$ cat config.mk
export PLATFORM = asap7
export DESIGN_NAME = inert_spi_resp
export DESIGN_NICKNAME = d
export VERILOG_FILES = /design/src/rtl/inert_spi_resp.sv
export SDC_FILE = /design/constraint.sdc
export NUM_CORES = 1
export LEC_CHECK = 0
export BUFFER_PORTS_ARGS = -buffer_cell BUFx2_ASAP7_75t_R
export CAP_MARGIN = 20
export CELL_PAD_IN_SITES_DETAIL_PLACEMENT = 0
export CELL_PAD_IN_SITES_GLOBAL_PLACEMENT = 2
export CORE_MARGIN = 1
export CORE_UTILIZATION = 42
export CORNER = WC
export DETAILED_ROUTE_END_ITERATION = 8
export PLACE_DENSITY = 0.82
export SLEW_MARGIN = 10
export SYNTH_ARGS = -nofsm -noshare
export SYNTH_HDL_FRONTEND = slang
export SYNTH_SLANG_ARGS = --single-unit
export TNS_END_PERCENT = 20
$ cat constraint.sdc
# times in ps, capacitances in fF
create_clock -name clk -period 1280 [get_ports clk]
set_clock_uncertainty 10 [all_clocks]
set_input_delay 192 -clock clk [delete_from_list [all_inputs] [get_ports clk]]
set_output_delay 192 -clock clk [all_outputs]
set_load 2 [all_outputs]
$ cat src/rtl/inert_spi_resp.sv
// Purpose: SPI mode-0 register responder for an inertial sensor (16-bit frames, 8-bit regs, sample snapshot + data-ready INT).
// Latency: SPI inputs see 2 sync flops + 1 edge-detect flop; writes/clears commit on the clk the synchronized SS_n rise is seen.
// Backpressure: none; smpl_vld is dropped (snapshot held) while INT is high.
//
// Ports:
//   clk, rst            single clock, asynchronous active-high reset
//   SS_n, SCLK, MOSI    SPI slave inputs (asynchronous to clk)
//   MISO                SPI data out, 0 outside the data byte of a read
//   INT                 data-ready interrupt, active-high
//   roll_in, yaw_in, ay_in, az_in, smpl_vld   sensor sample words and their one-clk valid strobe
// Optional: define INERT_SPI_RESP_STATUS_EN to map {6'b0, ovr, INT} at address 0x1E.
module inert_spi_resp #(
    parameter logic [7:0] WHO_AM_I = 8'h6A
) (
    input  logic        clk,
    input  logic        rst,
    input  logic        SS_n,
    input  logic        SCLK,
    input  logic        MOSI,
    output logic        MISO,
    output logic        INT,
    input  logic [15:0] roll_in,
    input  logic [15:0] yaw_in,
    input  logic [15:0] ay_in,
    input  logic [15:0] az_in,
    input  logic        smpl_vld
);

    typedef enum logic [1:0] {IDLE, CMD, DATA, DONE} state_t;

    typedef struct packed {
        logic [15:0] roll;
        logic [15:0] yaw;
        logic [15:0] ay;
        logic [15:0] az;
    } snap_t;

    state_t      state, state_nxt;
    logic        ss_s1, ss_s2, ss_s3;
    logic        sclk_s1, sclk_s2, sclk_s3;
    logic        mosi_s1, mosi_s2;
    logic [1:0]  settle;
    logic [4:0]  bit_cnt;
    logic [15:0] shift_in;
    logic [7:0]  shift_out;
    logic        rd_active;
    logic [7:0]  int_ctrl, ctrl1, ctrl2, ctrl5;
    snap_t       snap;
    logic        int_q;
    logic [7:0]  rd_byte;
    logic [6:0]  cmd_addr;
    logic        sclk_rise, sclk_fall, ss_rise, ss_fall;
    logic        shift_en, rd_load, commit, wr_cmd, rd_commit, clr_int, snap_load;

    // Synchronizers. The settle counter blocks SS_n fall detection until the
    // whole SS_n chain holds real input samples, so a reset released while
    // SS_n is already low cannot fake the start of a frame.
    always_ff @(posedge clk or posedge rst) begin
        if (rst) begin
            ss_s1   <= 1'b1;
            ss_s2   <= 1'b1;
            ss_s3   <= 1'b1;
            sclk_s1 <= 1'b0;
            sclk_s2 <= 1'b0;
            sclk_s3 <= 1'b0;
            mosi_s1 <= 1'b0;
            mosi_s2 <= 1'b0;
            settle  <= 2'd0;
        end else begin
            ss_s1   <= SS_n;
            ss_s2   <= ss_s1;
            ss_s3   <= ss_s2;
            sclk_s1 <= SCLK;
            sclk_s2 <= sclk_s1;
            sclk_s3 <= sclk_s2;
            mosi_s1 <= MOSI;
            mosi_s2 <= mosi_s1;
            if (settle != 2'd3)
                settle <= settle + 2'd1;
        end
    end

    assign sclk_rise = sclk_s2 & ~sclk_s3;
    assign sclk_fall = ~sclk_s2 & sclk_s3;
    assign ss_fall   = (settle == 2'd3) & ss_s3 & ~ss_s2;
    assign ss_rise   = ~ss_s3 & ss_s2;

    always_ff @(posedge clk or posedge rst) begin
        if (rst)
            state <= IDLE;
        else
            state <= state_nxt;
    end

    always_comb begin
        state_nxt = state;
        shift_en  = 1'b0;
        commit    = 1'b0;
        case (state)
            IDLE: if (ss_fall) state_nxt = CMD;
            CMD: begin
                shift_en = sclk_rise;
                if (sclk_rise && bit_cnt == 5'd7)
                    state_nxt = DATA;
            end
            DATA: begin
                shift_en = sclk_rise;
                if (sclk_rise && bit_cnt == 5'd15)
                    state_nxt = DONE;
            end
            DONE: commit = ss_rise;   // further SCLK edges are ignored here
            default: state_nxt = IDLE;
        endcase
        if (ss_rise)
            state_nxt = IDLE;
    end

    // Command byte as it completes on rising edge 8: shift_in still holds the
    // first seven bits, the eighth is the current synchronized MOSI.
    assign cmd_addr  = {shift_in[5:0], mosi_s2};
    assign rd_load   = shift_en && (state == CMD) && (bit_cnt == 5'd7) && shift_in[6];

    assign wr_cmd    = commit && !shift_in[15];
    assign rd_commit = commit &&  shift_in[15];
    assign clr_int   = rd_commit && (shift_in[14:8] == 7'h2D);
    assign snap_load = smpl_vld && !int_q && !clr_int;

    always_comb begin
        rd_byte = 8'h00;
        case (cmd_addr)
            7'h0D: rd_byte = int_ctrl;
            7'h0F: rd_byte = WHO_AM_I;
            7'h10: rd_byte = ctrl1;
            7'h11: rd_byte = ctrl2;
            7'h14: rd_byte = ctrl5;
`ifdef INERT_SPI_RESP_STATUS_EN
            7'h1E: rd_byte = {6'b0, ovr, int_q};
`endif
            7'h24: rd_byte = snap.roll[7:0];
            7'h25: rd_byte = snap.roll[15:8];
            7'h26: rd_byte = snap.yaw[7:0];
            7'h27: rd_byte = snap.yaw[15:8];
            7'h2A: rd_byte = snap.ay[7:0];
            7'h2B: rd_byte = snap.ay[15:8];
            7'h2C: rd_byte = snap.az[7:0];
            7'h2D: rd_byte = snap.az[15:8];
            default: rd_byte = 8'h00;
        endcase
    end

    // Frame datapath. The fall right after rising edge 8 must not shift:
    // the freshly loaded MSB has to survive until rising edge 9.
    always_ff @(posedge clk or posedge rst) begin
        if (rst) begin
            bit_cnt   <= 5'd0;
            shift_in  <= 16'h0000;
            shift_out <= 8'h00;
            rd_active <= 1'b0;
        end else begin
            if (ss_fall)
                bit_cnt <= 5'd0;
            else if (shift_en)
                bit_cnt <= bit_cnt + 5'd1;

            if (ss_fall)
                shift_in <= 16'h0000;
            else if (shift_en)
                shift_in <= {shift_in[14:0], mosi_s2};

            if (ss_fall || ss_rise)
                rd_active <= 1'b0;
            else if (rd_load)
                rd_active <= 1'b1;

            if (ss_fall)
                shift_out <= 8'h00;
            else if (rd_load)
                shift_out <= rd_byte;
            else if (sclk_fall && state == DATA && bit_cnt >= 5'd9)
                shift_out <= {shift_out[6:0], 1'b0};
        end
    end

    assign MISO = rd_active & shift_out[7];

    always_ff @(posedge clk or posedge rst) begin
        if (rst) begin
            int_ctrl <= 8'h00;
            ctrl1    <= 8'h00;
            ctrl2    <= 8'h00;
            ctrl5    <= 8'h00;
            snap     <= '0;
            int_q    <= 1'b0;
        end else begin
            if (wr_cmd) begin
                case (shift_in[14:8])
                    7'h0D: int_ctrl <= shift_in[7:0];
                    7'h10: ctrl1    <= shift_in[7:0];
                    7'h11: ctrl2    <= shift_in[7:0];
                    7'h14: ctrl5    <= shift_in[7:0];
                    default: ;
                endcase
            end
            if (snap_load)
                snap <= '{roll: roll_in, yaw: yaw_in, ay: ay_in, az: az_in};
            // Clears (read of 0x2D, or INT_CTRL[1] written to 0) beat a set.
            if (clr_int || (wr_cmd && shift_in[14:8] == 7'h0D && !shift_in[1]))
                int_q <= 1'b0;
            else if (snap_load && int_ctrl[1])
                int_q <= 1'b1;
        end
    end

    assign INT = int_q;

`ifdef INERT_SPI_RESP_STATUS_EN
    logic ovr;

    always_ff @(posedge clk or posedge rst) begin
        if (rst)
            ovr <= 1'b0;
        else if (smpl_vld && int_q)
            ovr <= 1'b1;
        else if (rd_commit && shift_in[14:8] == 7'h1E)
            ovr <= 1'b0;
    end
`endif

endmodule

==> impl_metrics.yaml, run 1 <==
status:
  outcome: "complete, no violations"
grt:
  grt_max_degree: 98
  grt_pass1_wl_um: 3640
  grt-busiest-layer: "M2"
  first_global_vias: 6482
  grtUsagem3: 0.176
  grt_overflow: 0
  use_m2: 0.226
  grt_util_all_layers: 0.0909
  use_m4: 0.0258
logic_synthesis:
  ys_ff_latch: 139
  avgSynthCellArea_um2: 0.154
  ys.flop_type: "DFFASRHQNx1"
  synthCells: 679
  synthDistinctLibCells: 37
  synthArstFlopShare: 1.00
  seq_area_frac_synth: 0.505
  synth.cell_area_um2: 104
  yosys_warnings: 1
finish:
  multiInputGateArea_um2: 44.8
  fin_nets: 921
  drive_gt1_frac: 0.369
  fillers: 1265
  area_growth_pct: 15.9
  design_area_um2: 121
  regArea_um2: 52.7
  utilization: 0.492
  insertedDiodeCount: 0
route:
  antenna_left: 0
  initialDrtViolationCount: 271
  drc: 0
  routedWlPerCell_um: 2.43
  drt_first_pass_iters: 4
  detailroute.via_count: 7246
  drt_wl_total_um: 2380
  vias_per_cell: 7.39
worst_hold_path:
  min_path_type: "reg -> reg"
place:
  placed_cell_area_um2: 114
  dp_hpwl_um: 1700
  gp_congestion: 0.592
  io_buffers: 71
timing:
  final_hold_viol_count: 0
  setup_tns_ps: 0
  fin_crit_sh: 0.569
  fmaxAchievable_ghz: 1.37
  tightest_slew_ps: 271
  slew_headroom: 0.153
  setup_viol: 0
  period_minus_slack_ps: 729
  slew_viol_final: 0
  rsz0062_at_grt: "no"
setup_path:
  cp_slowest_cell: "DFFASRHQNx1"
  crit_top_cell: "AND4x1"
  critPathMaxFanout: 51
  worstSetupPathType: "reg -> reg"
  critPathRequiredTime_ps: 1362
  startpoint_type: "flop"
  cp_slowest_stage_delay_ps: 127
  cp-end-kind: "flop"
  crit_chain: "INVx1 -> AND4x1 -> AND4x1 -> OR3x1 -> BUFx5 -> BUFx6f -> BUFx24 -> OA21x2"
  crit_arrival_ps: 810
clocking:
  clk_path_buf_depth: 2
  tritoncts: "built"
  postCtsSetupRepairBufs: 0
  clk_latency_ps: 126
  cts.htree.levels: 4
  cts_resized: 0
  hold_buffers: 0
  clockRootBuffer: "BUFx4"
  cts_buffers: 17
  clk_pin_slew_worst_paths_ps: 26
  clock_sinks: 139
power_and_ir_drop:
  cellLeakagePower_nw: 1150
  power_density_nw_per_um2: 1840
  peakVddDrop_mv: 0.711
die:
  die_w_um: 17.8
  row_count: 58
  die_height_um: 17.8
  ios: 72
  start_util: 0.424
  dieArea_um2: 316
  core_um2: 246
flow_run:
  drv_cap: 0
[flip-flops by register name (all words and copies together) (netlist names), 5 cells and up]
name,count
bit_cnt,5
ctrl1,8
ctrl2,8
ctrl5,8
int_ctrl,8
shift_in,16
shift_out,8
snap,64
[where the power goes]
group / internal, mW / leakage, nW / switching (mW)
combinational: 0.0153 / 737 / 0.0185
sequential: 0.0826 / 321 / 0.00804
clock: 0.0512 / 96.6 / 0.0453
[critical path, delay by kind of cell, from the launching register on]
family	cells	cell delay, ps
buffers and inverters	4	275
and+or+nand+nor	3	198
DFF	1	127
AOI/OAI and AO/OA	1	44
[cells in the final DEF, fill, tap and decap left out, types with 3 or more instances in the layout]
cell type,netlist,layout
OR3x1,35,35
NAND2x1,125,125
AND3x1,4,4
AOI21x1,3,3
OAI21x1,6,6
AND5x1,5,5
OR5x2,7,7
AOI22x1,3,3
OR2x2,13,13
CKINVDCx5p33,0,3
INVx4,0,3
AND4x1,10,10
TIEHIx1,1,139
OA21x2,110,110
AO21x1,25,25
OR5x1,4,4
BUFx2,47,76
BUFx10,0,17
OR4x1,5,5
DFFASRHQNx1,139,139
INVx1,32,31
OA222x2,5,5
OA33x2,7,7
INVx3,0,3
NOR2x1,7,7
OR4x2,5,5
AND2x2,11,11
OA22x2,12,12
OA211x2,25,25
AO31x2,3,3
[metrics by stage]
stage	hold WS, ps	worst slack, ps	power [mW]	instances
6_report	49.4	551	0.222	980
5_1_grt	47.1	525	0.228	980
4_1_cts	50.6	570	0.222	978
3_5_place_dp	57.6	576	0.126	946
3_3_place_gp	57.5	585	0.126	946
2_1_floorplan	57.2	228	0.122	817
[cells in the mapped netlist (5+ instances only)]
cell | instances | area share
BUFx3 | 13 | 0.011
AND2x2 | 11 | 0.0092
OR2x2 | 13 | 0.011
OA22x2 | 12 | 0.017
OA21x2 | 110 | 0.11
OA33x2 | 7 | 0.0098
NOR2x1 | 7 | 0.0059
BUFx6f | 5 | 0.0070
NAND2x1 | 125 | 0.10
DFFASRHQNx1 | 139 | 0.50
OR4x2 | 5 | 0.0056
BUFx2 | 47 | 0.033
OR3x1 | 35 | 0.029
OA222x2 | 5 | 0.0084
OR4x1 | 5 | 0.0049
AND5x1 | 5 | 0.0056
AND4x1 | 10 | 0.0098
AO21x1 | 25 | 0.021
OAI21x1 | 6 | 0.0067
OR5x2 | 7 | 0.0088
OA211x2 | 25 | 0.028
INVx1 | 32 | 0.013
[path summary, 6_finish.rpt]
check	from	endpoint	slack, ps	depth (start not counted)
setup / recovery	state[1]$_DFFE_PP0P_	snap[13]$_DFFE_PP0P_	551	8
hold / removal	ss_s1$_DFF_PP1_	ss_s2$_DFF_PP1_	49	1
hold reg to reg	ss_s1$_DFF_PP1_	ss_s2$_DFF_PP1_	49	1
min in group asynchronous	rst	sclk_s2$_DFF_PP0_	82	2
setup reg to reg	state[1]$_DFFE_PP0P_	snap[13]$_DFFE_PP0P_	551	8
max in group asynchronous	rst	snap[1]$_DFFE_PP0P_	924	4
[routing by layer]
| metal | up-vias | wire, µm |
|---|---|---|
| M1 | 2564 | - |
| M2 | 4164 | 974 |
| M3 | 462 | 1160 |
| M4 | 56 | 186 |
| M5 | 0 | 56 |
| M6 | 0 | 0 |
| M7 | - | 0 |
[final cells by class]
type / instances / share of cell area
Tie cell: 139 / 0.0503
Multi-Input combinational cell: 440 / 0.371
Sequential cell: 139 / 0.436
Tap cell: 116 / 0.0280
Clock inverter: 13 / 0.0177
Inverter: 34 / 0.0129
Timing Repair Buffer: 80 / 0.0546
Clock buffer: 19 / 0.0301
[cell families after synthesis]
kind of cell              count (synthesis)  share of synthesized area
xor gates and xnor gates                  4                    0.00615
and+or+nand+nor                         235                      0.208
buffers and inverters                    99                     0.0652
AOI/OAI and AO/OA                       201                      0.215
other                                     1                   0.000419
DFF                                     139                      0.505
Note: power is estimated with default switching activity, not from simulation.
==> inputs of run 2 (changes only) <==
--- a/config.mk
+++ b/config.mk
@@ -10,10 +10,10 @@
 export CELL_PAD_IN_SITES_DETAIL_PLACEMENT = 0
 export CELL_PAD_IN_SITES_GLOBAL_PLACEMENT = 2
 export CORE_MARGIN = 1
-export CORE_UTILIZATION = 42
+export CORE_UTILIZATION = 38
 export CORNER = WC
 export DETAILED_ROUTE_END_ITERATION = 8
-export PLACE_DENSITY = 0.82
+export PLACE_DENSITY = 0.79
 export SLEW_MARGIN = 10
 export SYNTH_ARGS = -nofsm -noshare
 export SYNTH_HDL_FRONTEND = slang
==> constraint.sdc (replaced) <==
# times in ps, capacitances in fF
create_clock -name clk -period 620 [get_ports clk]
set_clock_uncertainty 10 [all_clocks]
set_input_delay 93 -clock clk [delete_from_list [all_inputs] [get_ports clk]]
set_output_delay 93 -clock clk [all_outputs]
set_load 2 [all_outputs]
==> impl_metrics.yaml, run 2 (synthesis gave the netlist of run 1 again) <==
status:
  outcome: "complete, no violations"
clocking:
  cts_buffers: 17
  clock_sinks: 139
  clk_pin_slew_worst_paths_ps: 24
  cts.htree.levels: 4
  tritoncts: "built"
  clk_latency_ps: 127
  clk_path_buf_depth: 2
  clockRootBuffer: "BUFx4"
timing:
  slew_headroom: 0.259
  final_hold_viol_count: 0
  fmaxAchievable_ghz: 1.79
  slew_viol_final: 0
  setup_viol: 0
  period_minus_slack_ps: 559
  fin_crit_sh: 0.901
  setup_tns_ps: 0
  rsz0062_at_grt: "no"
  tightest_slew_ps: 237
setup_path:
  crit_arrival_ps: 641
  critPathRequiredTime_ps: 702
  cp-end-kind: "flop"
  worstSetupPathType: "reg -> reg"
  startpoint_type: "flop"
  critPathMaxFanout: 11
grt:
  grt_max_degree: 75
  first_global_vias: 6918
  grt_overflow: 0
  grt_pass1_wl_um: 3740
  grt_util_all_layers: 0.0861
place:
  gp_congestion: 0.595
  dp_hpwl_um: 1790
  io_buffers: 71
  placed_cell_area_um2: 116
flow_run:
  drv_cap: 0
power_and_ir_drop:
  cellLeakagePower_nw: 1230
  finalPower_uw: 470
  peakVddDrop_mv: 2.71
  power_density_nw_per_um2: 3710
route:
  drc: 0
  routedWlPerCell_um: 2.28
  drt_first_pass_iters: 4
  drt_wl_total_um: 2440
  vias_per_cell: 7.03
  detailroute.via_count: 7517
  antenna_left: 0
  initialDrtViolationCount: 153
finish:
  area_growth_pct: 21.3
  insertedDiodeCount: 0
  design_area_um2: 127
  fin_nets: 1005
  final_common_cell: "BUFx2"
  regMostFlops: "snap"
  mostFrequentLayoutCells: "BUFx2, DFFASRHQNx1, TIEHIx1, NAND2x1, OA21x2"
  largest_register_ffs: 64
  reg.largest.list: "snap (64), shift_in (16)"
  drive_gt1_frac: 0.425
  utilization: 0.465
die:
  ios: 72
  start_util: 0.384
  die_w_um: 18.6
  dieArea_um2: 345
  row_count: 61
  die_height_um: 18.6
  core_um2: 272
worst_hold_path:
  min_path_type: "in -> async"
-- run 2: final cells by class --
class,count,area (µm²)
Fill cell,1385,145
Tap cell,122,3.56
Clock inverter,10,1.36
Multi-Input combinational cell,440,44.8
Tie cell,139,6.08
Clock buffer,22,4.23
Inverter,34,1.59
Sequential cell,139,52.7
Timing Repair Buffer,164,12.3
-- run 2: final timing paths --
check                                         from                   end  slack [ps]  cells past startpoint
min in group clk                              MOSI     mosi_s1$_DFF_PP0_           8                      3
max reg2reg                shift_in[8]$_DFFE_PP0P_  snap[16]$_DFFE_PP0P_          61                      6
max                        shift_in[8]$_DFFE_PP0P_  snap[16]$_DFFE_PP0P_          61                      6
max in group asynchronous                      rst  snap[24]$_DFFE_PP0P_         424                      3
min reg2reg                      mosi_s1$_DFF_PP0_     mosi_s2$_DFF_PP0_          58                      1
min                                            rst  ctrl5[7]$_DFFE_PP0P_           6                      2
-- run 2: repair_timing --
item / in CTS / in global routing
setup endpoints to repair: 0 / 0
endpoints found under the hold margin: 67 / 1
setup buffers: 0 / 0
resized for setup: 0 / 0
hold buffers: 70 / 1
-- run 2: where the power goes --
group / total [mW] / internal [mW] / switching (mW) / leakage [nW]
Combinational: 0.0771 / 0.0365 / 0.0399 / 810
Sequential: 0.188 / 0.171 / 0.0166 / 321
Clock: 0.206 / 0.117 / 0.0881 / 102
Total: 0.470 / 0.324 / 0.145 / 1230
-- run 2: worst max-delay path, cell delays in order, from the launching register on --
cell and delay [ps]:
DFFASRHQNx1 113, INVx1 32, AND5x1 68, AND4x1 58
OR3x1 101, BUFx2 90, OA21x2 47
-- run 2: metrics by stage --
step | instances | hold slack [ps] | setup slack (ps)
global route | 1070 | 1.19 | 46.6
finish | 1070 | 5.57 | 61.5
floorplan | 817 | 57.2 | 90.5
detailed placement | 967 | 58.5 | 69.0
CTS | 1069 | 7.84 | 62.8
global placement | 967 | 57.8 | 77.3
-- run 2: routing by layer --
metal | up-vias | global-route usage | part of all wire | wire length [µm]
M1 | 2732 | - | - | -
M5 | 0 | 0.0142 | 0.016 | 40
M3 | 447 | 0.170 | 0.49 | 1200
M2 | 4284 | 0.211 | 0.41 | 991
M4 | 54 | 0.0266 | 0.086 | 210
M6 | 0 | 0 | 0 | 0
M7 | - | 0 | 0 | 0
